$ cat config.mk
export PLATFORM = asap7
export DESIGN_NAME = branch_resolve
export DESIGN_NICKNAME = d
export VERILOG_FILES = /design/src/rtl/branch_resolve_pkg.sv /design/src/rtl/branch_update_fifo.sv /design/src/rtl/branch_resolve.sv
export SDC_FILE = /design/constraint.sdc
export NUM_CORES = 1
export LEC_CHECK = 0
export BUFFER_PORTS_ARGS = -buffer_cell BUFx2_ASAP7_75t_R
export CORE_MARGIN = 2.5
export CORE_UTILIZATION = 40
export CORNER = WC
export CTS_CLUSTER_SIZE = 20
export DETAILED_ROUTE_END_ITERATION = 8
export SLEW_MARGIN = 40
export SYNTH_ARGS = -nofsm -noshare
export SYNTH_HDL_FRONTEND = slang
export SYNTH_SLANG_ARGS = --single-unit
export TNS_END_PERCENT = 5
$ cat constraint.sdc
# times in ps, capacitances in fF
create_clock -name clk -period 2470 [get_ports clk]
set_input_delay 247 -clock clk [delete_from_list [all_inputs] [get_ports clk]]
set_output_delay 247 -clock clk [all_outputs]
set_load 2 [all_outputs]
$ cat src/rtl/branch_resolve_pkg.sv
// Shared types for the branch resolution / predictor update path.
// Holds the instruction address width, boolean constants and the update record layout.
package branch_resolve_pkg;

    localparam int INST_ADDR_W = 32;

    localparam logic TRUE  = 1'b1;
    localparam logic FALSE = 1'b0;

    typedef logic [INST_ADDR_W-1:0] inst_addr_t;

    // One predictor training record: {pc, npc (branch target), taken}.
    typedef struct packed {
        inst_addr_t pc;
        inst_addr_t npc;
        logic       taken;
    } upd_rec_t;

    localparam int UPD_REC_W = $bits(upd_rec_t);

    function automatic inst_addr_t actual_npc(input inst_addr_t pc,
                                              input inst_addr_t target,
                                              input logic       taken);
        return taken ? target : pc + INST_ADDR_W'(4);
    endfunction

    function automatic upd_rec_t make_rec(input inst_addr_t pc,
                                          input inst_addr_t target,
                                          input logic       taken);
        upd_rec_t r;
        r.pc    = pc;
        r.npc   = target;
        r.taken = taken;
        return r;
    endfunction

endpackage

$ cat src/rtl/branch_update_fifo.sv
// Predictor update queue: two write ports (slot 0 is older), one read port.
// The head is popped on every edge where the queue is non-empty.
module branch_update_fifo
    import branch_resolve_pkg::*;
#(
    parameter int QDEPTH = 4
) (
    input  logic     clk,
    input  logic     rst_n,
    input  logic     wr0_en,
    input  upd_rec_t wr0_rec,
    input  logic     wr1_en,
    input  upd_rec_t wr1_rec,
    output upd_rec_t head_rec,
    output logic     head_valid,
    output logic     two_free
);

    localparam int PTR_W = (QDEPTH > 1) ? $clog2(QDEPTH) : 1;
    localparam int CW    = PTR_W + 1;

    upd_rec_t         mem [QDEPTH];
    logic [PTR_W-1:0] wr_ptr;
    logic [PTR_W-1:0] rd_ptr;
    logic [CW-1:0]    count_q;

    logic [PTR_W-1:0] wr1_idx;
    logic [CW-1:0]    num_push;
    logic             pop;

    always_comb begin
        wr1_idx  = wr_ptr + PTR_W'(wr0_en);
        num_push = CW'(wr0_en) + CW'(wr1_en);
        pop      = (count_q != '0);
    end

    always_ff @(posedge clk or negedge rst_n) begin
        if (!rst_n) begin
            wr_ptr  <= '0;
            rd_ptr  <= '0;
            count_q <= '0;
        end else begin
            wr_ptr  <= wr_ptr + PTR_W'(num_push);
            rd_ptr  <= rd_ptr + PTR_W'(pop);
            count_q <= count_q + num_push - CW'(pop);
        end
    end

    // Storage needs no reset; occupancy is tracked by count_q alone.
    always_ff @(posedge clk) begin
        if (wr0_en) mem[wr_ptr]  <= wr0_rec;
        if (wr1_en) mem[wr1_idx] <= wr1_rec;
    end

    always_comb begin
        head_valid = pop;
        head_rec   = pop ? mem[rd_ptr] : '0;
        two_free   = (count_q <= CW'(QDEPTH - 2));
    end

endmodule

$ cat src/rtl/branch_resolve.sv
// Accepts up to two resolved branches per cycle, raises a registered flush on
// mispredict, queues predictor training records and keeps perf counters.
module branch_resolve
    import branch_resolve_pkg::*;
#(
    parameter int QDEPTH = 4,
    parameter int CNT_W  = 32
) (
    input  logic              clk,
    input  logic              rst_n,
    input  logic              a_valid,
    input  logic [31:0]       a_pc,
    input  logic [31:0]       a_target,
    input  logic              a_taken,
    input  logic [31:0]       a_pred_pc,
    input  logic              b_valid,
    input  logic [31:0]       b_pc,
    input  logic [31:0]       b_target,
    input  logic              b_taken,
    input  logic [31:0]       b_pred_pc,
    output logic              res_ready,
    output logic              flush,
    output logic [31:0]       redirect_pc,
    output logic [31:0]       branch_pc,
    output logic [31:0]       branch_npc,
    output logic              actual_result,
    output logic              predict_update,
    output logic [CNT_W-1:0]  cnt_branch,
    output logic [CNT_W-1:0]  cnt_mispred
);

    function automatic logic [CNT_W-1:0] sat_add(input logic [CNT_W-1:0] v,
                                                 input logic [1:0]       inc);
        logic [CNT_W:0] s;
        s = {1'b0, v} + (CNT_W+1)'(inc);
        return s[CNT_W] ? {CNT_W{1'b1}} : s[CNT_W-1:0];
    endfunction

    inst_addr_t a_npc, b_npc;
    logic       a_acc, b_acc, a_mis, b_mis;
    upd_rec_t   a_rec, b_rec;
    logic       wr0_en, wr1_en;
    upd_rec_t   wr0_rec, wr1_rec;
    upd_rec_t   head_rec;
    logic       two_free;

    always_comb begin
        a_npc = actual_npc(a_pc, a_target, a_taken);
        b_npc = actual_npc(b_pc, b_target, b_taken);
        a_acc = a_valid & res_ready;
        a_mis = a_acc & (a_npc != a_pred_pc);
        // A mispredict puts B on the wrong path: it is dropped entirely.
        b_acc = b_valid & res_ready & ~a_mis;
        b_mis = b_acc & (b_npc != b_pred_pc);

        a_rec = make_rec(a_pc, a_target, a_taken);
        b_rec = make_rec(b_pc, b_target, b_taken);

        // Compact writes so the older accepted record always lands in slot 0.
        wr0_en  = a_acc | b_acc;
        wr0_rec = a_acc ? a_rec : b_rec;
        wr1_en  = a_acc & b_acc;
        wr1_rec = b_rec;
    end

    branch_update_fifo #(
        .QDEPTH (QDEPTH)
    ) u_fifo (
        .clk        (clk),
        .rst_n      (rst_n),
        .wr0_en     (wr0_en),
        .wr0_rec    (wr0_rec),
        .wr1_en     (wr1_en),
        .wr1_rec    (wr1_rec),
        .head_rec   (head_rec),
        .head_valid (predict_update),
        .two_free   (two_free)
    );

    always_comb begin
        res_ready     = two_free;
        branch_pc     = head_rec.pc;
        branch_npc    = head_rec.npc;
        actual_result = head_rec.taken;
    end

    always_ff @(posedge clk or negedge rst_n) begin
        if (!rst_n) begin
            flush       <= FALSE;
            redirect_pc <= '0;
            cnt_branch  <= '0;
            cnt_mispred <= '0;
        end else begin
            flush <= a_mis | b_mis;
            if (a_mis) begin
                redirect_pc <= a_npc;
            end else if (b_mis) begin
                redirect_pc <= b_npc;
            end
            cnt_branch  <= sat_add(cnt_branch, {1'b0, a_acc} + {1'b0, b_acc});
            cnt_mispred <= sat_add(cnt_mispred, {1'b0, a_mis | b_mis});
        end
    end

endmodule

; ---- After elaboration in Yosys (flattened, before gate mapping)
; Memories as Yosys holds them, arrays and structs flattened.
; Index checks and enable logic that the tools add are counted.
[classes]
addsub = 11
multipliers = 0
div_mod_pow = 0
order_cmp = 1
eq_ne = 2
n_shift = 0
mux = 12
n_bitwise = 9
n_reduce_logical = 2
[op_table]
columns = operator, n
row1 = 32-bit two-way mux, 6
row2 = 65-bit two-way mux, 2
row3 = "32-bit by 3-bit adder with 32-bit output, second input constant", 2
row4 = 32-bit != test, 2
row5 = 32-bit by 1-bit adder with 33-bit output, 1
row6 = 32-bit by 2-bit adder with 33-bit output, 1
row7 = 1-bit bitwise AND, 6
row8 = 1-bit by 1-bit adder with 2-bit output, 2
row9 = 2-bit by 1-bit adder with 2-bit output, 2
row10 = 1-bit two-way mux, 4
row11 = 3-bit adder, 1
row12 = "3-bit by 2-bit <= comparator with 1-bit output, second input constant", 1
row13 = 3-bit nonzero test, 1
row14 = 3-bit by 1-bit subtractor with 3-bit output, 1
row15 = 2-bit adder, 1
row16 = 1-bit bitwise OR, 2
row17 = 2-bit nonzero test, 1
row18 = 1-bit NOT, 1
[word_totals]
ff_bits = 104
latchBits = 0
mem_bits_rw = 260
mem_bits_ro = 0
wordCells = 45
memories = 1
[mem_list]
columns = name, words, word_bits, read_ports, rd_clocked_by_memory_dff, write_ports, line
row1 = u_fifo.mem, 4, 65, 1, 0, 2, branch_update_fifo.sv:22  ; upd_rec_t mem [QDEPTH];

; ---- Logic depth before layout (Yosys ltp)
; Gate-level depths: netlist of the first run.
[logic_depth]
depth_word = 10
mapped_depth = 17
mapped_depth_nobuf = 12

; ---- Modules after synthesis
; A second synthesis of the first run with hierarchy kept.
[unflattened]
hier_cells = 3454
hier_area_um2 = 428.098
[modules_own_cells]
columns = module, n_inst, cells_per_inst, area_per_inst_um2
row1 = branch_update_fifo, 1, 2089, 265.720
row2 = branch_resolve, 1, 1365, 162.377

; ---- Worst setup path after synthesis of the first run
; Ideal clock, no wire load.
[synth_timing]
path_kind = input-to-reg
start = input port a_pc[4]
end = register cnt_branch[0]
setup_ps = 36.7
t_arrival_ps = 1053.1
setup_slack_ps = 1380.2
path_stages = 16
path_buffers = 5
cell_sequence = BUFx3 AND4x1 BUFx6f XNOR2x2 OA211x2 OR5x1 OR5x1 OR5x1 OR5x1 BUFx3 AO21x1 BUFx6f OR3x1 OR4x1 BUFx3 NAND2x2
[synth_via]
elab_chain_cells = 9
[synth_lines]
columns = item, line
row1 = from (decl), branch_resolve.sv:12  ; input logic [31:0] a_pc,
row2 = 32-bit by 3-bit adder with 32-bit output, branch_resolve_pkg.sv:24  ; return taken ? target : pc + INST_ADDR_W'(4);
row3 = 32-bit two-way mux, branch_resolve_pkg.sv:24
row4 = 32-bit != test, branch_resolve.sv:51  ; a_mis = a_acc & (a_npc != a_pred_pc);
row5 = 1-bit bitwise AND, branch_resolve.sv:51
row6 = 1-bit NOT, branch_resolve.sv:53  ; b_acc = b_valid & res_ready & ~a_mis;
row7 = 1-bit bitwise AND, branch_resolve.sv:53
row8 = 1-bit by 1-bit adder with 2-bit output, branch_resolve.sv:100  ; cnt_branch <= sat_add(cnt_branch, {1'b0, a_acc} + {1'b0, b_acc});
row9 = 32-bit by 2-bit adder with 33-bit output, branch_resolve.sv:35  ; s = {1'b0, v} + (CNT_W+1)'(inc);
row10 = 32-bit two-way mux, branch_resolve.sv:36  ; return s[CNT_W] ? {CNT_W{1'b1}} : s[CNT_W-1:0];
row11 = to (signal assigned), branch_resolve.sv:100
row12 = to (decl), branch_resolve.sv:28  ; output logic [CNT_W-1:0] cnt_branch,
; No other way between the ends.
; A chain may end at the register's enable or synchronous reset.

; ---- Final worst setup path of the first run
[layout_timing]
start = input port b_taken
end = register cnt_mispred[9]
[layout_via]
elab_chain_cells = 6
[layout_lines]
columns = item, line
row1 = from (decl), branch_resolve.sv:19  ; input logic b_taken,
row2 = 32-bit two-way mux, branch_resolve_pkg.sv:24
row3 = 32-bit != test, branch_resolve.sv:54  ; b_mis = b_acc & (b_npc != b_pred_pc);
row4 = 1-bit bitwise AND, branch_resolve.sv:54
row5 = 1-bit bitwise OR, branch_resolve.sv:101  ; cnt_mispred <= sat_add(cnt_mispred, {1'b0, a_mis | b_mis});
row6 = 32-bit by 1-bit adder with 33-bit output, branch_resolve.sv:35
row7 = 32-bit two-way mux, branch_resolve.sv:36
row8 = to (signal assigned), branch_resolve.sv:101
row9 = to (decl), branch_resolve.sv:29  ; output logic [CNT_W-1:0] cnt_mispred
; No other way between the ends.

==> results of run 1 <==
-- per-layer routing --
metal	up-vias	part of all wire [%]
M6	0	0
M2	17120	33
M4	364	16
M1	10870	-
M7	-	0
M3	2781	45
M5	0	6.0
-- synth_stat cells (all sizes together), types with 15 or more instances --
master and number:
NOR2 117, NAND2 268, XOR2 33, AO221 85
AO222 130, OR3 99, INV 398, AO21 154
AND2 122, OA211 171, DFFASRHQN 104, OAI21 43
AND5 23, AOI21 32, OR5 48, OR2 51
DFFHQN 260, AND3 78, BUF 267, OR4 52
AND4 55, OA21 180, XNOR2 67, OA31 15
-- power by group --
group / switching, mW / internal (mW) / leakage [nW]
sequential: 0.0388 / 0.238 / 1070
clock: 0.0527 / 0.0559 / 187
combinational: 0.183 / 0.210 / 3150
-- state kept, by name, summed over array words and instances (netlist names) --
signal / count
cnt_branch: 32
cnt_mispred: 32
flush: 1
redirect_pc: 32
u_fifo.count_q: 3
u_fifo.mem: 260
u_fifo.rd_ptr: 2
u_fifo.wr_ptr: 2
-- through the flow --
stage	util, %	setup slack [ps]	cell area [sq um]	hold slack [ps]	power [mW]
global route	45.43	1167	404.4	96.66	0.8077
detailed placement	43.53	1073	387.5	93.68	0.6633
floorplan	-	1380	364.7	85.87	0.5829
global placement	42.95	1065	382.3	92.52	0.6520
finish	45.43	1174	404.4	93.82	0.7822
CTS	44.54	1214	396.4	94.02	0.7705
-- area by class of cell --
class,count,area (sq um),share of cell area [%]
clock inverter,9,0.7290,0.1803
sequential,364,115.2,28.50
timing repair buffer,471,42.65,10.55
tie,104,4.549,1.125
multi-input combinational,1873,207.4,51.29
inverter,398,17.53,4.334
clock buffer,32,8.238,2.037
tap,276,8.048,1.990
-- path summary, 6_finish.rpt --
kind	start	depth (start not counted)	end	slack [ps]
setup / recovery	b_taken	17	cnt_mispred[9]$_DFF_PN0_	1174
hold / removal	cnt_branch[31]$_DFF_PN0_	1	cnt_branch[31]$_DFF_PN0_	94
setup reg to reg	u_fifo.count_q[1]$_DFF_PN0_	13	cnt_branch[5]$_DFF_PN0_	1561
hold reg to reg	cnt_branch[31]$_DFF_PN0_	1	cnt_branch[31]$_DFF_PN0_	94
max in group asynchronous	rst_n	4	redirect_pc[24]$_DFFE_PN0P_	2185
min in group asynchronous	rst_n	1	cnt_branch[29]$_DFF_PN0_	109
-- logic make-up (layout without fill, tap and decap cells) --
family,count (synthesis),after routing,share of synthesized area (%)
simple gates,931,931,24.18
compound gates,842,842,28.95
buf+inv,665,910,10.41
flops,364,364,31.99
xor+xnor,100,100,4.453
other cells,1,104,0.01214
==> impl_metrics.csv, run 1 <==
group,metric,value,unit
timing,max_freq,771.3,MHz
worst_setup_path,crit_top_cell,"AO21x1",
route,drt-initial-drc-count,1096,
power,p_leak,4407,nW
yosys,yosysWarnings,1,
clocking,cts_sinks,364,
route,wl_per_cell,3.579,um
yosys,synth_area_leaders,"DFFHQNx1 21%, DFFASRHQNx1 11%, NAND2x1 6.4%, AO222x2 6.3%, OA211x2 5.5%",
yosys,synth_top_area_share,21.05,%
floorplan,fp.dieH,35.01,um
floorplan,io_pins,362,
layout,fillers,4523,
worst_setup_path,end_kind,"register",
route,routed_wl,12.62,mm
timing,worst_slew_pin_slew,199.6,ps
worst_setup_path,arrival,1419,ps
clocking,clockRootBuffer,"BUFx8",
power,vdd_drop_max,0.6839,mV
clocking,cts_tree,"built",
worst_setup_path,worstPathRequired,2592,ps
clocking,cts_resized,0,
global_routing,use_m4,5.567,%
floorplan,die_x,35.01,um
yosys,ys_types,41,
timing,setup_viol,0,
hold_path,hp-class,"register to register",
power,pwr_density_cell,1934,nW/um^2
timing,grt_setup_unrepaired,"false",
worst_setup_path,crit_family,"buffers and inverters",
global_routing,grt_max_degree,79,
route,routed-wl-m4,2.018,mm
outcome,status,"finished, final reports clean",
floorplan,die_area,1226,sq um
yosys,syn_area_per_cell,0.1241,sq um
layout,area_growth,12.26,%
timing,slew_violations,0,
layout,fin_nets,3434,
floorplan,rows,110,
worst_setup_path,path_max_fanout,33,
route,num_vias,31130,
timing,finClkSkew,14.71,ps
timing,finalHoldViolCount,0,
yosys,ys_seq_area_share,31.99,%
flow_run,cap_viol_max_count,0,
global_routing,grt_pass1_wl,17.51,mm
layout,drive_gt1_share,39.93,%
worst_setup_path,critPathSlowestCell,"OR4x1",
global_routing,grtUsagem2,24.69,%
clocking,clk_latency,142,ps
route,dr.pass1.iters,5,
yosys,yosysTopAreaCell,"DFFHQNx1",
worst_setup_path,crit_path_max_incr_delay,112,ps
global_routing,first_global_vias,26220,
layout,final_common_cell,"INVx1",
placed_design,post-dp-hpwl,9.671,mm
timing,fin_crit,1296,ps
layout,layout_common_cells,"394 x INVx1, 379 x BUFx2, 262 x NAND2x1",
global_routing,grt-ovfl-total,0,
yosys,synth.ff_latch_count,364,
yosys,synthesis.area,360.2,sq um
route,route.m3.wl,5.742,mm
yosys,syn_inst,2903,
route,wl_m2,4.105,mm
layout,diodes,0,
clocking,clock_path_buffers,3,
clocking,post-cts-setup-buffers,0,
floorplan,coreArea,890.1,sq um
global_routing,grt_busiest_layer,"M2",
layout,fin_cells,3527,
timing,period_share,52.49,%
placed_design,dp.cells,3447,
route,drc,0,
global_routing,grt_usage,11.61,%
worst_setup_path,crit_type,"input pin to register",
clocking,numCtsBuffers,24,
yosys,async_reset_ff_share,28.57,%
clocking,postCtsHoldBufs,0,
yosys,synth_flop_cell,"DFFHQNx1",
worst_setup_path,critPathBufInv,7,
route,via_per_inst,8.827,
placed_design,numPortBuffers,361,
timing,setup_tns,0,ps
global_routing,use_m3,22.49,%
worst_setup_path,cp_cell_sequence,"BUFx3 > INVx2 > BUFx2 > OA211x2 > AO21x1 > OR5x1 > OR3x1 > OR5x1 > OR4x1 > AND2x2 > BUFx6f > BUFx6f > NOR2x1 > BUFx2 > INVx1 > AO21x1 > AO21x1",
clocking,clk_pin_slew_worst_paths,22,ps
placed_design,gp_congestion,0.6317,
worst_setup_path,start_kind,"input pin",
route,antenna_left,0,
floorplan,initial_core_util,40.47,%
timing,maxSlewHeadroom,37.62,%
clocking,cts-htree-levels,1,
No activity file was read; power rests on OpenSTA's default activity.
==> run 2: changes to the inputs <==
==> constraint.sdc (replaced) <==
# times in ps, capacitances in fF
create_clock -name clk -period 1343 [get_ports clk]
set_input_delay 134.3 -clock clk [delete_from_list [all_inputs] [get_ports clk]]
set_output_delay 134.3 -clock clk [all_outputs]
set_load 2 [all_outputs]
==> impl_metrics.csv, run 2 (synthesis gave the netlist of run 1 again) <==
group,metric,value,unit
worst_setup_path,crit_top_cell,"OR5x1",
route,num_vias,31160,
floorplan,initial_core_util,40.47,%
worst_setup_path,crit_type,"input pin to register",
worst_setup_path,r2r_slack,457,ps
route,routed_wl,12.77,mm
outcome,status,"finished, final reports clean",
clocking,clockRootBuffer,"BUFx8",
placed_design,gp_congestion,0.6341,
timing,fin_crit,1111,ps
worst_setup_path,startpoint,"a_pc[2]",
layout,fillers,4488,
power,p_leak,4374,nW
layout,area_growth,11.89,%
floorplan,io_pins,362,
global_routing,grt_usage,11.76,%
route,dr.pass1.iters,5,
floorplan,fp.dieH,35.01,um
floorplan,die_area,1226,sq um
clocking,post-cts-setup-buffers,0,
layout,final_common_cell,"INVx1",
worst_setup_path,critPathSlowestCell,"OR4x1",
clocking,clk_pin_slew_worst_paths,23,ps
floorplan,rows,110,
power,vdd_drop_max,1.217,mV
timing,finClkSkew,14.95,ps
clocking,postCtsHoldBufs,0,
clocking,cts_resized,0,
clocking,cts-htree-levels,1,
clocking,cts_tree,"built",
placed_design,detailed_place.area,389.2,sq um
worst_setup_path,r2r-end,"cnt_branch[4]$_DFF_PN0_",
route,drc,0,
global_routing,first_global_vias,26370,
layout,diodes,0,
power,power,1.448,mW
placed_design,dpl_worst_slack,109.7,ps
floorplan,die_x,35.01,um
worst_setup_path,worstSetupEndpoint,"cnt_branch[4]$_DFF_PN0_",
timing,max_freq,899.9,MHz
worst_setup_path,worstPathRequired,1439,ps
flow_run,cap_viol_max_count,0,
clocking,clk_latency,143,ps
timing,setup_slack,231.7,ps
worst_setup_path,arrival,1208,ps
placed_design,numPortBuffers,361,
worst_setup_path,rr_startpoint,"u_fifo.count_q[1]$_DFF_PN0_",
worst_setup_path,start_kind,"input pin",
timing,grt_setup_unrepaired,"false",
floorplan,coreArea,890.1,sq um
layout,stdcell_area,403.0,sq um
timing,worst_slew_pin_slew,188.5,ps
worst_setup_path,crit_family,"simple AND/OR/NAND/NOR gates",
worst_setup_path,end_kind,"register",
worst_setup_path,critPathBufInv,1,
timing,maxSlewHeadroom,41.08,%
worst_setup_path,crit_cells,12,
worst_setup_path,path_max_fanout,15,
worst_setup_path,cp_cell_sequence,"BUFx2 > AND4x1 > AND3x1 > AND4x1 > AOI21x1 > OR5x1 > OR5x1 > OR5x1 > AO21x1 > OR3x1 > OR4x1 > NAND2x2",
layout,fin_nets,3426,
global_routing,grt_max_degree,69,
clocking,clock_path_buffers,3,
route,drt-initial-drc-count,1037,
worst_setup_path,rr_worst_depth,11,
timing,setup_tns,0,ps
placed_design,post-dp-hpwl,9.837,mm
global_routing,grt-ovfl-total,0,
global_routing,grt_pass1_wl,17.61,mm
clocking,numCtsBuffers,24,
hold_path,hp-class,"input pin to asynchronous set/reset pin",
timing,slew_violations,0,
layout,regMostFlops,"u_fifo.mem",
clocking,cts_sinks,364,
layout,drive_gt1_share,39.80,%
layout,layout_common_cells,"395 x INVx1, 387 x BUFx2, 262 x NAND2x1",
timing,finalHoldViolCount,0,
timing,setup_viol,0,
layout,largest_reg_flops,260,
worst_setup_path,crit_path_max_incr_delay,134,ps
route,wl_per_cell,3.627,um
route,antenna_left,0,
timing,fin_hold_ws,18.03,ps
timing,period_share,82.74,%
power,pwr_density_cell,3592,nW/um^2
route,via_per_inst,8.846,
[run 2: how the worst min path moves through the flow]
stage	slack (ps)	endpoint	cells past startpoint
finish	18	cnt_branch[10]$_DFF_PN0_	1
global route	16	cnt_branch[10]$_DFF_PN0_	1
CTS	15	cnt_branch[10]$_DFF_PN0_	1
detailed placement	90	cnt_mispred[31]$_DFF_PN0_	1
global placement	90	cnt_mispred[31]$_DFF_PN0_	1
floorplan	86	cnt_mispred[31]$_DFF_PN0_	1
[run 2: stage by stage]
step	util [%]	instances
CTS	44.86	3503
floorplan	-	3006
finish	45.28	3522
global route	45.28	3522
detailed placement	43.73	3459
global placement	43.11	3427
[run 2: layer usage]
layer | global-route usage, % | routed length, um
M7 | 0 | 0
M5 | 5.123 | 944
M3 | 22.28 | 5662
M4 | 5.853 | 1986
M6 | 0 | 10
M2 | 24.62 | 4170
[run 2: worst reg2reg max path, stage delays in order, from the launching register on]
cell	delay, ps
DFFASRHQNx1	102
OA21x2	52
AND2x2	79
NAND2x1	42
INVx1	27
OAI21x1	18
AO21x1	34
OR5x1	111
AO21x1	97
OR3x1	106
OR4x1	135
NAND2x2	42
[run 2: area by class of cell]
type / count / area [sq um] / area share, %
clock buffer: 35 / 9.127 / 2.265
tap: 276 / 8.048 / 1.997
inverter: 398 / 17.51 / 4.345
sequential: 364 / 115.2 / 28.59
tie: 104 / 4.549 / 1.129
multi-input combinational: 1873 / 207.4 / 51.46
timing repair buffer: 463 / 40.23 / 9.981
clock inverter: 9 / 0.9185 / 0.2279
[run 2: power by group]
part	total (mW)	switching (mW)	internal [mW]
clock	0.212	0.0976	0.114
sequential	0.509	0.0702	0.438
combinational	0.727	0.340	0.384
total	1.45	0.508	0.936
==> run 3: changes to the inputs <==
==> constraint.sdc (replaced) <==
# times in ps, capacitances in fF
create_clock -name clk -period 940 [get_ports clk]
set_input_delay 94 -clock clk [delete_from_list [all_inputs] [get_ports clk]]
set_output_delay 94 -clock clk [all_outputs]
set_load 2 [all_outputs]
==> impl_metrics.csv, run 3 (synthesis gave the netlist of run 1 again) <==
group,metric,value,unit
route,num_vias,31730,
power,vdd_drop_max,1.625,mV
worst_setup_path,path_max_fanout,34,
worst_setup_path,worstPathRequired,1053,ps
placed_design,gp_congestion,0.6626,
worst_setup_path,crit_type,"input pin to register",
global_routing,first_global_vias,27030,
route,drt-initial-drc-count,988,
timing,grt_setup_unrepaired,"false",
floorplan,initial_core_util,40.47,%
timing,fin_crit,829.6,ps
clocking,cts_resized,0,
power,p_leak,4495,nW
timing,maxSlewHeadroom,39.55,%
clocking,clock_path_buffers,3,
timing,slew_violations,0,
worst_setup_path,end_kind,"register",
floorplan,fp.dieH,35.01,um
timing,fin_hold_ws,7.083,ps
route,wl_m2,4.310,mm
clocking,cts_sinks,364,
clocking,clk_latency,144,ps
clocking,cts_tree,"built",
timing,period_share,88.26,%
timing,max_freq,1205,MHz
global_routing,grt_pass1_wl,18.05,mm
route,drc,0,
route,routed-wl-m4,1.933,mm
layout,area_growth,14.25,%
global_routing,grt_usage,12.06,%
layout,fin_nets,3542,
timing,setup_viol,0,
route,wl_per_cell,3.578,um
layout,regMostFlops,"u_fifo.mem",
worst_setup_path,arrival,943,ps
route,dr.pass1.iters,5,
layout,largest_reg_flops,260,
clocking,clockRootBuffer,"BUFx8",
floorplan,die_x,35.01,um
placed_design,dpl_worst_slack,-11.45,ps
global_routing,grt_max_degree,79,
clocking,cts-htree-levels,1,
clocking,numCtsBuffers,24,
timing,finClkSkew,16.51,ps
worst_setup_path,start_kind,"input pin",
layout,final_common_cell,"BUFx2",
clocking,clk_pin_slew_worst_paths,24,ps
hold_path,hp-class,"input pin to register",
placed_design,post-dp-hpwl,10.18,mm
flow_run,cap_viol_max_count,0,
layout,drive_gt1_share,41.86,%
global_routing,grt-ovfl-total,0,
timing,finalHoldViolCount,0,
route,via_per_inst,8.725,
route,top_layer,"M6",
floorplan,die_area,1226,sq um
layout,layout_common_cells,"490 x BUFx2, 395 x INVx1, 262 x NAND2x1",
worst_setup_path,r2r_slack,175,ps
layout,fillers,4585,
layout,diodes,0,
floorplan,coreArea,890.1,sq um
timing,worst_slew_pin_slew,193.4,ps
floorplan,io_pins,362,
power,pwr_density_cell,4996,nW/um^2
timing,setup_slack,110.4,ps
placed_design,numPortBuffers,361,
route,routed_wl,13.02,mm
floorplan,rows,110,
route,antenna_left,0,
outcome,status,"finished, final reports clean",
route,route.m3.wl,5.993,mm
==> run 3: cell count changes in the layout (fill, tap and decap cells not counted), moves of 2 or more <==
cell / previous run / this run
BUFx2: 387 / 490
BUFx6f: 34 / 46
BUFx16f: 34 / 28
BUFx12f: 1 / 6
BUFx3: 24 / 28
BUFx5: 7 / 4
INVx3: 6 / 4
==> run 3: path summary, 6_finish.rpt <==
check	start	to	cells past startpoint
min in group asynchronous	rst_n	cnt_branch[11]$_DFF_PN0_	4
worst min-delay path	b_pc[0]	u_fifo.mem[3][33]$_DFFE_PP_	2
worst max register to register	u_fifo.count_q[1]$_DFF_PN0_	u_fifo.mem[1][38]$_DFFE_PP_	13
worst min register to register	cnt_mispred[31]$_DFF_PN0_	cnt_mispred[31]$_DFF_PN0_	1
max in group asynchronous	rst_n	redirect_pc[24]$_DFFE_PN0P_	7
worst max-delay path	a_pc[3]	u_fifo.mem[1][38]$_DFFE_PP_	15
==> run 3: cell type report <==
type	count	area, sq um	area share [%]
multi-input cells	1873	207.4	50.40
flip-flops and latches	364	115.2	28.00
repair buffers	579	49.11	11.93
inverters	398	17.51	4.255
clock buffers	33	8.398	2.041
well taps	276	8.048	1.956
tie cells	104	4.549	1.105
clock inverters	10	1.283	0.3118
==> run 3: through the flow <==
step | instance area [sq um] | power, mW | util, % | std cells | TNS [ps]
after floorplan | 364.7 | 1.525 | - | 3006 | 0
after global placement | 396.1 | 1.737 | 44.50 | 3560 | -251.0
after detailed placement | 398.5 | 1.751 | 44.77 | 3573 | -196.0
after CTS | 408.7 | 2.035 | 45.92 | 3623 | 0
after global routing | 411.5 | 2.121 | 46.23 | 3637 | 0
final | 411.5 | 2.056 | 46.23 | 3637 | 0
==> run 3: power breakdown <==
group / total [mW] / internal (mW) / switching [mW]
logic: 1.03 / 0.547 / 0.484
registers: 0.732 / 0.626 / 0.105
clock network: 0.290 / 0.150 / 0.140
total: 2.06 / 1.32 / 0.728
==> run 3: worst max-delay path: stages <==
cell     delay (ps)
BUFx2            30
BUFx3            41
NAND3x1          73
NOR2x1           41
AO221x1          52
OR5x1            79
OR5x1            75
OR5x1            74
OR5x1            87
BUFx2            52
OAI21x1          35
BUFx6f           45
AND2x2           57
AO21x1           25
OA21x2           32
==> run 3: repair_timing <==
action	4_1_cts	5_1_grt
endpoints found under the setup margin	0	0
setup buffers	0	0
hold buffers	7	6
endpoints found under the hold margin	53	8
==> run 3: layer usage <==
layer	track usage [%]	vias to the layer above
M7	0	-
M6	0	0
M5	4.234	10
M4	5.601	373
M3	23.73	2721
M2	25.44	17550
M1	-	11090
